--- src/rtl/wave_pkg.sv ---
// Shared constants for the wave phase generator: register field codes,
// output widths and the noise LFSR seed/step function.
package wave_pkg;

    localparam int WAVE_ADDR_W = 5;
    localparam int WAVE_TYPE_W = 3;

    localparam logic [1:0] FLD_PER_LO     = 2'd0;
    localparam logic [1:0] FLD_PER_HI_CFG = 2'd1;
    localparam logic [1:0] FLD_KEYON      = 2'd2;
    localparam logic [1:0] FLD_NOISE      = 2'd3;

    localparam int         LFSR_W    = 15;
    localparam logic [14:0] LFSR_SEED = 15'h0001;

    // Fibonacci step for x^15 + x^14 + 1, shifting towards the MSB.
    function automatic logic [14:0] lfsr_next(input logic [14:0] s);
        return {s[13:0], s[14] ^ s[13]};
    endfunction

endpackage

--- src/rtl/wave_phase_ch_regs.sv ---
// Per-channel register file with write decode. Field 3 (noise mode) only
// exists when WAVE_PHASE_NOISE_EN is defined; otherwise those writes are dropped.
module wave_phase_ch_regs
    import wave_pkg::*;
#(
    parameter int NUM_CH = 4,
    parameter int CH_W   = 2,
    parameter int PER_W  = 12
) (
    input  logic                                    clk_in,
    input  logic                                    rst_in,
    input  logic [CH_W+1:0]                         reg_addr_in,
    input  logic [7:0]                              reg_data_in,
    input  logic                                    reg_we_in,
    output logic [NUM_CH-1:0][PER_W-1:0]            period_out,
    output logic [NUM_CH-1:0][WAVE_TYPE_W-1:0]      wave_type_out,
    output logic [NUM_CH-1:0]                       enable_out,
    output logic [NUM_CH-1:0]                       noise_out,
    output logic [NUM_CH-1:0]                       keyon_out
);

    logic [CH_W-1:0]                        w_ch;
    logic [1:0]                             w_fld;
    logic [NUM_CH-1:0][PER_W-1:0]           r_period;
    logic [NUM_CH-1:0][WAVE_TYPE_W-1:0]     r_wave_type;
    logic [NUM_CH-1:0]                      r_enable;

    assign w_ch  = reg_addr_in[CH_W+1:2];
    assign w_fld = reg_addr_in[1:0];

    always_ff @(posedge clk_in) begin
        if (rst_in) begin
            r_period    <= '0;
            r_wave_type <= '0;
            r_enable    <= '0;
        end else if (reg_we_in) begin
            case (w_fld)
                FLD_PER_LO: r_period[w_ch][7:0] <= reg_data_in;
                FLD_PER_HI_CFG: begin
                    r_period[w_ch][PER_W-1:8] <= reg_data_in[PER_W-9:0];
                    r_wave_type[w_ch]         <= reg_data_in[6:4];
                    r_enable[w_ch]            <= reg_data_in[7];
                end
                default: ;
            endcase
        end
    end

`ifdef WAVE_PHASE_NOISE_EN
    logic [NUM_CH-1:0] r_noise;

    always_ff @(posedge clk_in) begin
        if (rst_in) begin
            r_noise <= '0;
        end else if (reg_we_in && (w_fld == FLD_NOISE)) begin
            r_noise[w_ch] <= reg_data_in[0];
        end
    end

    assign noise_out = r_noise;
`else
    assign noise_out = '0;
`endif

    // Key-on is a one-cycle pulse consumed directly by the phase datapath.
    always_comb begin
        keyon_out = '0;
        for (int c = 0; c < NUM_CH; c++) begin
            keyon_out[c] = reg_we_in && (w_fld == FLD_KEYON) && (w_ch == CH_W'(c));
        end
    end

    assign period_out    = r_period;
    assign wave_type_out = r_wave_type;
    assign enable_out    = r_enable;

endmodule

--- src/rtl/wave_phase_gen.sv ---
// Round-robin phase generator for time-multiplexed tone channels.
// Optional noise mode (15-bit LFSR) is compiled in with WAVE_PHASE_NOISE_EN.
module wave_phase_gen
    import wave_pkg::*;
#(
    parameter int NUM_CH = 4,
    parameter int CH_W   = 2,
    parameter int PER_W  = 12
) (
    input  logic                    clk_in,
    input  logic                    rst_in,
    input  logic [CH_W+1:0]         reg_addr_in,
    input  logic [7:0]              reg_data_in,
    input  logic                    reg_we_in,
    output logic [WAVE_ADDR_W-1:0]  lut_addr_out,
    output logic [WAVE_TYPE_W-1:0]  wave_type_out,
    output logic [CH_W-1:0]         ch_out,
    output logic                    ch_en_out,
    output logic                    valid_out
);

    logic [NUM_CH-1:0][PER_W-1:0]           w_period;
    logic [NUM_CH-1:0][WAVE_TYPE_W-1:0]     w_wave_type;
    logic [NUM_CH-1:0]                      w_enable;
    logic [NUM_CH-1:0]                      w_noise;
    logic [NUM_CH-1:0]                      w_keyon;

    logic [CH_W-1:0]                        r_slot;
    logic [NUM_CH-1:0][WAVE_ADDR_W-1:0]     r_phase;
    logic [NUM_CH-1:0][PER_W-1:0]           r_cnt;

    logic [WAVE_ADDR_W-1:0]                 r_lut_addr;
    logic [WAVE_TYPE_W-1:0]                 r_wave_type;
    logic [CH_W-1:0]                        r_ch;
    logic                                   r_ch_en;
    logic                                   r_valid;

    logic                                   w_step;
    logic [WAVE_ADDR_W-1:0]                 w_lut_addr;

    wave_phase_ch_regs #(
        .NUM_CH (NUM_CH),
        .CH_W   (CH_W),
        .PER_W  (PER_W)
    ) u_regs (
        .clk_in        (clk_in),
        .rst_in        (rst_in),
        .reg_addr_in   (reg_addr_in),
        .reg_data_in   (reg_data_in),
        .reg_we_in     (reg_we_in),
        .period_out    (w_period),
        .wave_type_out (w_wave_type),
        .enable_out    (w_enable),
        .noise_out     (w_noise),
        .keyon_out     (w_keyon)
    );

    // A key-on hitting the serviced channel suppresses its phase step.
    assign w_step = w_enable[r_slot] && (r_cnt[r_slot] == '0) && !w_keyon[r_slot];

`ifdef WAVE_PHASE_NOISE_EN
    logic [LFSR_W-1:0] r_lfsr;

    always_ff @(posedge clk_in) begin
        if (rst_in) begin
            r_lfsr <= LFSR_SEED;
        end else if (w_step && w_noise[r_slot]) begin
            r_lfsr <= lfsr_next(r_lfsr);
        end
    end

    assign w_lut_addr = w_noise[r_slot] ? {WAVE_ADDR_W{r_lfsr[0]}} : r_phase[r_slot];
`else
    assign w_lut_addr = r_phase[r_slot];
`endif

    always_ff @(posedge clk_in) begin
        if (rst_in) begin
            r_slot  <= '0;
            r_phase <= '0;
            r_cnt   <= '0;
        end else begin
            r_slot <= r_slot + CH_W'(1);
            for (int c = 0; c < NUM_CH; c++) begin
                if (w_keyon[c]) begin
                    r_phase[c] <= '0;
                    r_cnt[c]   <= w_period[c];
                end else if ((r_slot == CH_W'(c)) && w_enable[c]) begin
                    if (r_cnt[c] == '0) begin
                        r_cnt[c]   <= w_period[c];
                        r_phase[c] <= r_phase[c] + WAVE_ADDR_W'(1);
                    end else begin
                        r_cnt[c] <= r_cnt[c] - PER_W'(1);
                    end
                end
            end
        end
    end

    // valid_out has no ready: it qualifies each registered slot and is
    // high on every cycle after the first post-reset edge.
    always_ff @(posedge clk_in) begin
        if (rst_in) begin
            r_lut_addr  <= '0;
            r_wave_type <= '0;
            r_ch        <= '0;
            r_ch_en     <= 1'b0;
            r_valid     <= 1'b0;
        end else begin
            r_lut_addr  <= w_lut_addr;
            r_wave_type <= w_wave_type[r_slot];
            r_ch        <= r_slot;
            r_ch_en     <= w_enable[r_slot];
            r_valid     <= 1'b1;
        end
    end

    assign lut_addr_out  = r_lut_addr;
    assign wave_type_out = r_wave_type;
    assign ch_out        = r_ch;
    assign ch_en_out     = r_ch_en;
    assign valid_out     = r_valid;

endmodule

--- config.mk ---
export PLATFORM = ihp-sg13g2
export DESIGN_NAME = wave_phase_gen
export DESIGN_NICKNAME = d
export VERILOG_FILES = /design/src/rtl/wave_pkg.sv /design/src/rtl/wave_phase_ch_regs.sv /design/src/rtl/wave_phase_gen.sv
export SDC_FILE = /design/constraint.sdc
export NUM_CORES = 1
export LEC_CHECK = 0
export ABC_AREA = 0
export BUFFER_PORTS_ARGS = -buffer_cell sg13g2_buf_2
export CAP_MARGIN = 25
export CORE_MARGIN = 22
export CORE_UTILIZATION = 30
export DETAILED_ROUTE_END_ITERATION = 10
export PLACE_DENSITY = 0.5
export RECOVER_POWER = 50
export SLEW_MARGIN = 0
export SYNTH_ARGS = -nofsm -noshare
export SYNTH_HDL_FRONTEND = slang
export SYNTH_SLANG_ARGS = --single-unit
--- constraint.sdc ---
create_clock -name clk_in -period 1.69 [get_ports clk_in]
set_input_delay 0.169 -clock clk_in [delete_from_list [all_inputs] [get_ports clk_in]]
set_output_delay 0.169 -clock clk_in [all_outputs]
set_load 0.02 [all_outputs]
# Word-level counts from Yosys, hierarchy flattened
# Index checks and enable logic that the tools add are counted.
# totals
register_bits	146
output_inout_bits	12
elab_cells	107
# classes
n_addsub	9
n_lt_le_gt_ge	3
eq_ne	8
n_mux	32
n_reduce_logical	32
# ops
cell	count
$mux 12	13
$bwmux 48	2
$pmux 48 s2	1
$demux 12 s2	2
$logic_not 12->1	4
$sub 12x1->12 const B	4
$add 5x1->5 const B	4
$bwmux 12	1
$reduce_and 2->1	6
$bmux 5 s2	1
$eq 2x2->1 const B	5
$logic_and 1x1->1	10
$reduce_bool 2->1	5
$mux 8	1
$reduce_or 2->1	4
$bmux 3 s2	1
$demux 3 s2	1
$eq 2x1->1 const B	3
$logic_not 2->1	3
$lt 2x3->1 const B	2
$mux 3	2
$mux 5	1
$bwmux 4	1
$mux 1	3
4 further kinds	4

# Longest topological paths before layout
# Gate-level depths: netlist of the first run.
# depth
ltp_word	6
mapped_depth	9
ltp_nobuf	5

# Hierarchy
# Synthesis of the first run repeated with hierarchy kept, for this count alone.
# unflattened
cells_unflattened	787
area_unflattened_um2	14213.8
# by_module_without_submodules
mod	n_inst	cells_per_inst	area_per_inst_um2
wave_phase_gen	1	549	8846.8
wave_phase_ch_regs	1	238	5367.0

# Worst setup path before layout of the first run
# OpenSTA, ideal clock, no wires.
# synth_path
kind	input-to-reg
startpoint	input reg_addr_in[2]
endpoint	register r_cnt[13] in the netlist's numbering
setup_ps	117
arrival_ps	1071
path_slack_ps	503
path_stages	9
n_path_buf	4
path_cell_list	buf_2 > nand3b_1 > buf_1 > or2_1 > buf_4 > o21ai_1 > and2_1 > buf_8 > a21o_1
# synth_via
elab_chain_cells	3
elab_cells_between_ends	4
classes_between	eq/ne: 1; mux: 1; reduce/logical: 2
# synth_rtl
element	line	source
start: declaration	wave_phase_gen.sv:12	input logic [CH_W+1:0] reg_addr_in,
$eq 2x1->1 (*)	wave_phase_ch_regs.sv:69	keyon_out[c] = reg_we_in && (w_fld == FLD_KEYON) && (w_ch == CH_W'(c));
$logic_and 1x1->1 (*)	wave_phase_ch_regs.sv:69	
$mux 12 or $reduce_bool 2->1 (tied branches)	--	
end signal: indexed assignment	wave_phase_gen.sv:87	r_cnt[c] <= w_period[c];
end signal: indexed assignment	wave_phase_gen.sv:90	r_cnt[c] <= w_period[c];
end signal: indexed assignment	wave_phase_gen.sv:93	r_cnt[c] <= r_cnt[c] - PER_W'(1);
end: declaration	wave_phase_gen.sv:30	logic [NUM_CH-1:0][PER_W-1:0] r_cnt;
# Every way passes the cells marked *; elsewhere a longest branch is shown, timed or not.
# A chain may end at the register's enable or synchronous reset.

# Worst setup path after layout of the first run
# layout_path
startpoint	register r_slot[1]
endpoint	register r_cnt[34] in the netlist's numbering
# layout_via
elab_chain_cells	3
# layout_rtl
element	line	source
start: declaration	wave_phase_gen.sv:28	logic [CH_W-1:0] r_slot;
start signal: assignment	wave_phase_gen.sv:83	r_slot <= r_slot + CH_W'(1);
$eq 2x2->1	wave_phase_gen.sv:88	end else if ((r_slot == CH_W'(c)) && w_enable[c]) begin
$logic_and 1x1->1	wave_phase_gen.sv:88	
$reduce_bool 2->1 (no line)	--	
# Every way passes these cells.

==> results of run 1 <==
==> state kept, by name, summed over array words and instances (netlist names) <==
signal                flops
wave_type_out             3
r_cnt                    48
valid_out                 1
u_regs.wave_type_out     12
u_regs.period_out        48
ch_out                    2
ch_en_out                 1
u_regs.enable_out         4
r_phase                  20
r_slot                    2
lut_addr_out              5
==> cells by family (layout without fill, tap and decap cells) <==
group / after synthesis / after routing / synth area share, %
mux: 12 / 12 / 2.86
flops: 146 / 146 / 51.5
other cells: 1 / 146 / 0.0522
buf+inv: 81 / 161 / 4.75
xor+xnor: 28 / 28 / 2.93
simple gates: 397 / 397 / 25.5
compound gates: 178 / 178 / 12.4
==> worst paths after layout <==
kind,from,endpoint,slack (ns),cells past startpoint
worst max register to register,r_slot[1],r_cnt[34],0.29,6
worst max-delay path,r_slot[1],r_cnt[34],0.29,6
worst min-delay path,reg_data_in[5],u_regs.period_out[41],0.08,3
worst min register to register,u_regs.period_out[35],r_cnt[35],0.28,2
==> cell usage in the layout, fill, tap and decap left out, drive strengths merged <==
master | netlist | routed
o21ai | 46 | 46
and3 | 4 | 4
nand2b | 33 | 33
xor2 | 20 | 20
dlygate4sd3 | 0 | 1
a221oi | 10 | 10
a21o | 10 | 10
nor2 | 66 | 66
or2 | 18 | 18
mux4 | 9 | 9
and2 | 23 | 23
or4 | 13 | 13
a21oi | 103 | 103
nor2b | 9 | 9
or3 | 8 | 8
inv | 13 | 27
mux2 | 3 | 3
nand3b | 13 | 13
tiehi | 1 | 146
nor4 | 14 | 14
a22oi | 9 | 9
buf | 68 | 133
nand2 | 126 | 126
and4 | 1 | 1
dfrbpq | 146 | 146
xnor2 | 8 | 8
nand3 | 26 | 26
nor3 | 33 | 33
nand4 | 10 | 10
==> area by class of cell <==
type                       instances  area (sq um)  share of cell area (%)
clock buffer                      49          1500                    9.08
tie                              146          1060                    6.39
timing repair buffer              85           655                    3.95
clock inverter                    14          76.2                   0.460
multi-input combinational        615          6050                    36.5
inverter                          13          70.8                   0.427
sequential                       146          7150                    43.2
==> per-stage QoR <==
stage / std cells / setup slack [ns]
after floorplan: 988 / 0.503
after global placement: 1004 / 0.332
after detailed placement: 1004 / 0.294
after CTS: 1068 / 0.279
after global routing: 1068 / 0.114
final: 1068 / 0.291
==> metal layers <==
| metal | part of all wire (%) | GRT usage, % | vias up |
|---|---|---|---|
| Metal3 | 47 | 9.57 | 46 |
| Metal1 | - | - | 3328 |
| Metal4 | 0.64 | 0 | 0 |
| Metal5 | 0 | 0 | - |
| Metal2 | 53 | 13.5 | 2857 |
==> power groups by stage <==
stage	clock network [mW]	logic, mW	registers, mW
2_1_floorplan	0	0.216	4.77
6_report	4.08	0.299	4.74
3_5_place_dp	0	0.299	4.78
3_3_place_gp	0	0.299	4.78
5_1_grt	4.30	0.337	4.74
4_1_cts	4.14	0.302	4.74
==> what timing repair did <==
action                                 4_1_cts  5_1_grt
endpoints found under the hold margin        3        0
hold buffers                                 1        0
resized for setup                            0        0
==> worst reg2reg max path: cells and delay by family (launching register included) <==
family / cells / stage delay, ns
compound gates: 1 / 0.12
flops: 1 / 0.20
simple gates: 3 / 0.71
buf+inv: 1 / 0.14
xor+xnor: 1 / 0.09
==> flow_summary_export.csv, run 1 <==
group,metric,value,unit
floorplanning,tap_cells,0,
route,drtAntennaViolNets,0,
outcome,violations,"fanout limit",
route,wl_metal2,14500,microns
floorplanning,start_util,30.5,%
sta,max_freq,715,MHz
flow_run,cap_violations,0,
clocking,clockRootBuffer,"buf_8",
floorplanning,die_w,259,microns
floorplanning,core,45500,sq um
clocking,clock_latency,0.37,ns
placed_design,placedInstanceArea,15000,sq um
placed_design,dp_hpwl,20300,microns
floorplanning,ios,27,
power,p_int,7.65,mW
critical_path,worst_setup_path_end_kind,"flop",
critical_path,critPathBufInv,1,
placed_design,globalplace.congestion,0.465,
placed_design,io_buffers,26,
finish,post-route-util,36.4,%
synthesis,netlist-cell-type-count,33,
sta,rsz0062_at_grt,"false",
finish,area.growth.synth_to_final,19.3,%
synthesis,ys_ff_latch,146,
critical_path,worstPathCellList,"buf_4 > nand3b_1 > nor3_1 > nor2b_1 > xnor2_1 > a221oi_1",
sta,drv_fanout,1,
route,drc,0,
critical_path,critPathArrivalTime,1.63,ns
synthesis,yosys_warnings,1,
route,avgRoutedWirePerCell,25.8,microns
route,drtPass1Iterations,4,
critical_path,critPathMaxStageDelay,0.26,ns
route,drt-initial-drc-count,269,
sta,worstMarginPinSlew,0.670,ns
synthesis,synth_area,13900,sq um
sta,fin_hold_ws,0.0816,ns
clocking,clk_path_buf_depth,3,
critical_path,critPathRequiredTime,1.92,ns
power,power_leakage,1870,nW
clocking,cts.clk_slew.worst_paths,0.03,ns
floorplanning,die_area,67200,sq um
clocking,tritoncts,"done",
finish,drive_gt1_share,6.55,%
sta,skew,0.00369,ns
power,p_per_area,550,nW/um^2
critical_path,critPathSlowestCell,"nand3b_1",
global_routing,grt_pass1_vias,6438,
critical_path,cp_top_family,"simple AND/OR/NAND/NOR gates",
floorplanning,rows,56,
synthesis,syn-instance-count,843,
clocking,cts_sinks,146,
sta,tns,0,ns
clocking,cts_setup_buffers,0,
global_routing,grt_max_degree,17,
outcome,outcome,"complete, but fails checks",
global_routing,track_usage,5.66,%
power,power_frac_clock,44.7,%
power,p_total,9.12,mW
sta,finalCritPeriodShare,82.8,%
global_routing,antenna_found_initial,0,
synthesis,synth_top_area_share,51.5,%
finish,design_area,16600,sq um
power,switching_share,16.0,%
critical_path,crit_path_max_fanout,8,
synthesis,synth_area_leader_cell,"dfrbpq_1",
sta,slew_viol_final,0,
route,route.metal3.wl,12800,microns
power,vdd_drop_max,0.00860,V
finish,num_antenna_cells,0,
synthesis,synth_top_flop_cell,"dfrbpq_1",
sta,setup_viol,0,
finish,fillers,2948,
route,vias,6231,
route,route.metal4.wl,176,microns
clocking,cts-buffers-inserted,49,
synthesis,ys_top_cells_by_count,"dfrbpq_1, nand2_1, a21oi_1",
route,routed_wl,27500,microns
power,combinationalPowerShare,3.3,%
synthesis,yosysMostFrequentCell,"dfrbpq_1",
route,vias_per_cell,5.83,
floorplanning,fp.dieH,259,microns
power,p_sw,1.46,mW
critical_path,cp-start-kind,"flop",
finish,finalNetCount,1071,
hold_path,hp-class,"primary input to flop",
sta,hold_viol_final,0,
clocking,cts_max_level,5,
synthesis,ys_seq_area_share,51.5,%
sta,timing.slew.headroom,73.3,%
synthesis,syn_area_per_cell,16.5,sq um
power,p_seq_share,52.0,%
synthesis,synth_area_leaders,"dfrbpq_1, a21oi_1, nand2_1",
global_routing,grt_pass1_wl,43200,microns
sta,final.min_clock_period,1.40,ns
global_routing,grt_overflow,0,
critical_path,critPathKind,"flop to flop",
Power figures use the tool's default switching activity.
==> run 2, diff against run 1 <==
- clock period: 1.69 -> 1.4 ns (I/O delays scaled with it)
==> flow_summary_export.csv, run 2 (same netlist as run 1, synthesis figures left out) <==
group,metric,value,unit
power,p_seq_share,51.9,%
global_routing,grt_pass1_vias,6684,
route,drtAntennaViolNets,0,
finish,post-route-util,37.1,%
global_routing,grt_pass1_wl,43300,microns
power,p_sw,1.77,mW
power,power_frac_clock,44.7,%
floorplanning,die_area,67200,sq um
clocking,cts-buffers-inserted,49,
sta,worstMarginPinSlew,0.763,ns
power,power_leakage,1850,nW
floorplanning,tap_cells,0,
floorplanning,die_w,259,microns
clocking,clk_path_buf_depth,3,
clocking,clock_latency,0.37,ns
sta,hold_viol_final,0,
floorplanning,fp.dieH,259,microns
floorplanning,ios,27,
critical_path,critPathRequiredTime,1.65,ns
sta,setup_viol,0,
route,avgRoutedWirePerCell,25.0,microns
hold_path,hp-class,"primary input to flop",
critical_path,crit_path_max_fanout,7,
route,vias_per_cell,5.75,
power,p_int,9.25,mW
finish,fillers,2939,
finish,finalNetCount,1106,
finish,final_cell_mix,"dfrbpq_1, tiehi, nand2_1",
finish,seqCellArea,7150,sq um
route,drt-initial-drc-count,287,
global_routing,grt_max_degree,17,
placed_design,io_buffers,26,
critical_path,critPathKind,"flop to flop",
global_routing,track_usage,5.66,%
finish,num_antenna_cells,0,
floorplanning,rows,56,
clocking,cts_sinks,146,
sta,skew,0.00499,ns
finish,drive_gt1_share,7.62,%
placed_design,globalplace.congestion,0.465,
sta,slew_viol_final,0,
power,vdd_drop_max,0.0193,V
outcome,violations,"fanout limit",
floorplanning,start_util,30.5,%
sta,finalCritPeriodShare,93.5,%
sta,tns,0,ns
critical_path,critPathArrivalTime,1.56,ns
power,switching_share,16.1,%
sta,fin_hold_ws,0.0461,ns
power,combinationalPowerShare,3.3,%
route,routed_wl,27500,microns
sta,drv_fanout,1,
outcome,outcome,"complete, but fails checks",
global_routing,antenna_found_initial,0,
sta,final.min_clock_period,1.31,ns
sta,rsz0062_at_grt,"true",
clocking,cts.clk_slew.worst_paths,0.03,ns
power,p_per_area,652,nW/um^2
flow_run,cap_violations,0,
route,drtPass1Iterations,4,
clocking,tritoncts,"done",
finish,area.growth.synth_to_final,21.6,%
sta,max_freq,764,MHz
route,vias,6344,
sta,timing.slew.headroom,69.6,%
global_routing,grt_overflow,0,
clocking,cts_max_level,5,
critical_path,worst_setup_path_end_kind,"flop",
placed_design,dp_hpwl,20600,microns
finish,multi_input_area,6070,sq um
floorplanning,core,45500,sq um
critical_path,cp-start-kind,"flop",
route,drc,0,
clocking,clockRootBuffer,"buf_8",
[run 2: cell count changes in the layout (fill, tap and decap cells not counted)]
cell and delta:
buf_1 +22, buf_8 +2, buf_2 +10, nor4_1 -1, nor4_2 +1, buf_4 +1
[run 2: final timing paths]
| check | cells past startpoint | endpoint | slack (ns) | startpoint |
|---|---|---|---|---|
| setup / recovery | 6 | r_cnt[37] | 0.09 | r_slot[0] |
| hold / removal | 3 | u_regs.period_out[16] | 0.05 | reg_data_in[4] |
| setup reg to reg | 6 | r_cnt[37] | 0.09 | r_slot[0] |
| hold reg to reg | 2 | r_cnt[27] | 0.29 | u_regs.period_out[27] |
[run 2: what timing repair did]
action | in CTS | in global routing
hold endpoints to repair | 4 | 0
endpoints found under the setup margin | 0 | 25
hold buffers | 1 | 0
gates resized for setup | 0 | 2
setup buffers | 0 | 4
[run 2: per-layer routing]
| metal | GRT usage [%] | vias up | wire length (microns) |
|---|---|---|---|
| Metal5 | 0 | - | 0 |
| Metal4 | 0.0262 | 0 | 407 |
| Metal2 | 13.3 | 2896 | 14200 |
| Metal3 | 9.68 | 61 | 13000 |
| Metal1 | - | 3387 | - |
[run 2: power groups by stage]
stage | logic [mW] | registers, mW | clock network, mW
floorplan | 0.261 | 5.76 | 0
global placement | 0.372 | 5.77 | 0
detailed placement | 0.370 | 5.77 | 0
CTS | 0.373 | 5.72 | 5.02
global route | 0.417 | 5.72 | 5.24
finish | 0.369 | 5.72 | 4.93
[run 2: final cells by class]
class / count / share of cell area, %
timing repair buffer: 120 / 5.72
clock inverter: 14 / 0.451
sequential: 146 / 42.3
inverter: 13 / 0.419
multi-input combinational: 615 / 35.9
clock buffer: 49 / 8.90
tie: 146 / 6.27
[run 2: worst max-delay path: stages, from the launching register on]
cell and delay (ns):
dfrbpq_1 0.27, buf_1 0.18, and3_1 0.23, nand4_1 0.17, nand2_1 0.16, a221oi_1 0.11
nor2_1 0.06
[run 2: per-stage QoR]
stage	power, mW	cell area (sq um)	setup slack, ns	std cells
floorplan	6.02	14900	0.214	988
global placement	6.14	15300	0.0480	1035
detailed placement	6.14	15300	0.0361	1035
CTS	11.1	16900	0.0116	1099
global route	11.4	16900	-0.00871	1103
finish	11.0	16900	0.0917	1103
==> run 3, diff against run 2 <==
- RECOVER_POWER: 50 -> unset
==> flow_summary_export.csv, run 3 (same netlist as run 1, synthesis figures left out) <==
group,metric,value,unit
outcome,outcome,"complete, but fails checks",
outcome,violations,"fanout limit",
global_routing,grt_overflow,0,
floorplanning,die_area,67200,sq um
finish,final_cell_mix,"dfrbpq_1, tiehi, nand2_1",
sta,skew,0.00424,ns
sta,hold_viol_final,0,
sta,finalCritPeriodShare,93.6,%
global_routing,grt_pass1_wl,43300,microns
route,drtAntennaViolNets,0,
critical_path,r2r_setup_slack,0.09,ns
power,vdd_drop_max,0.0193,V
clocking,clock_latency,0.37,ns
sta,slew_viol_final,0,
route,drt-initial-drc-count,259,
clocking,cts.clk_slew.worst_paths,0.03,ns
floorplanning,ios,27,
critical_path,critPathArrivalTime,1.56,ns
placed_design,dp_hpwl,20600,microns
route,drtPass1Iterations,4,
finish,area.growth.synth_to_final,22.0,%
finish,drive_gt1_share,9.34,%
sta,fin_hold_ws,0.0458,ns
critical_path,worst_setup_path_end_kind,"flop",
critical_path,cp-start-kind,"flop",
finish,fillers,2930,
floorplanning,tap_cells,0,
floorplanning,die_w,259,microns
clocking,cts_sinks,146,
critical_path,critPathRequiredTime,1.65,ns
power,p_per_area,650,nW/um^2
clocking,cts-buffers-inserted,49,
route,avgRoutedWirePerCell,25.0,microns
placed_design,globalplace.congestion,0.465,
critical_path,critPathKind,"flop to flop",
critical_path,reg2reg_depth,6,
hold_path,hold-path-cell-count,3,
clocking,clk_path_buf_depth,3,
flow_run,cap_violations,0,
critical_path,critPathSlowestCell,"dfrbpq_1",
hold_path,hp-class,"primary input to flop",
floorplanning,core,45500,sq um
critical_path,worstPathCellList,"buf_1 > and3_1 > nand4_1 > nand2_1 > a221oi_1 > nor2_1",
finish,post-route-util,37.2,%
sta,rsz0062_at_grt,"true",
critical_path,crit_path_max_fanout,7,
sta,layout_setup_ws,0.0899,ns
power,power_leakage,1850,nW
global_routing,track_usage,5.66,%
finish,num_antenna_cells,0,
sta,drv_fanout,1,
critical_path,critPathMaxStageDelay,0.27,ns
sta,worstMarginPinSlew,0.407,ns
finish,stdcell_count,1103,
global_routing,grt_max_degree,17,
power,p_total,11.0,mW
placed_design,dp_slack,0.0361,ns
route,drc,0,
finish,finalNetCount,1106,
clocking,tritoncts,"done",
floorplanning,fp.dieH,259,microns
sta,max_freq,763,MHz
clocking,cts_max_level,5,
floorplanning,start_util,30.5,%
clocking,clockRootBuffer,"buf_8",
sta,setup_viol,0,
route,routed_wl,27600,microns
floorplanning,rows,56,
sta,final.min_clock_period,1.31,ns
global_routing,antenna_found_initial,0,
route,vias_per_cell,5.75,
route,vias,6347,
global_routing,grt_pass1_vias,6684,
placed_design,io_buffers,26,
sta,timing.slew.headroom,83.8,%
placed_design,placed_cells,1035,
-- run 3: cell types whose count changed in the layout (fill, tap and decap cells not counted) --
| cell | previous run | this run |
|---|---|---|
| nor3_2 | 6 | 8 |
| buf_2 | 22 | 38 |
| nor4_1 | 11 | 10 |
| nor3_1 | 27 | 25 |
| nor4_2 | 3 | 4 |
| buf_1 | 93 | 77 |
-- run 3: critical path, delay by kind of cell, from the launching register on --
kind	cells	cell delay, ns
and+or+nand+nor	4	0.62
buffers and inverters	1	0.18
DFF	1	0.27
AOI/OAI and AO/OA	1	0.11
-- run 3: timing repair --
| item | 4_1_cts | 5_1_grt |
|---|---|---|
| setup endpoints to repair | 0 | 25 |
| setup buffers | 0 | 4 |
| gates resized for setup | 0 | 2 |
| hold endpoints to repair | 4 | 0 |
| hold buffers | 1 | 0 |
-- run 3: metrics by stage --
stage | TNS [ns] | cell area (sq um)
2_1_floorplan | 0 | 14900
3_3_place_gp | 0 | 15300
3_5_place_dp | 0 | 15300
4_1_cts | 0 | 16900
5_1_grt | -0.0217 | 17000
6_report | 0 | 17000
-- run 3: cell type report --
cell class                 count  area, sq um  area share, %
inverter                      13         70.8          0.417
clock buffer                  49         1500           8.87
tie                          146         1060           6.25
multi-input combinational    615         6090           35.9
clock inverter                14         76.2          0.450
sequential                   146         7150           42.2
timing repair buffer         120          996           5.88
-- run 3: final timing paths --
| path | startpoint | endpoint |
|---|---|---|
| min reg2reg | u_regs.period_out[27] | r_cnt[27] |
| max | r_slot[0] | r_cnt[37] |
| min | reg_data_in[4] | u_regs.period_out[16] |
| max reg2reg | r_slot[0] | r_cnt[37] |
-- run 3: routing by layer --
metal	wire length (microns)	vias up	GRT usage, %
Metal5	0	-	0
Metal4	249	0	0.0262
Metal3	13000	54	9.68
Metal2	14400	2907	13.3
Metal1	-	3386	-
-- run 3: power by group --
group          switching, mW  internal (mW)
sequential            0.0205           5.70
clock                   1.51           3.42
combinational          0.241          0.132
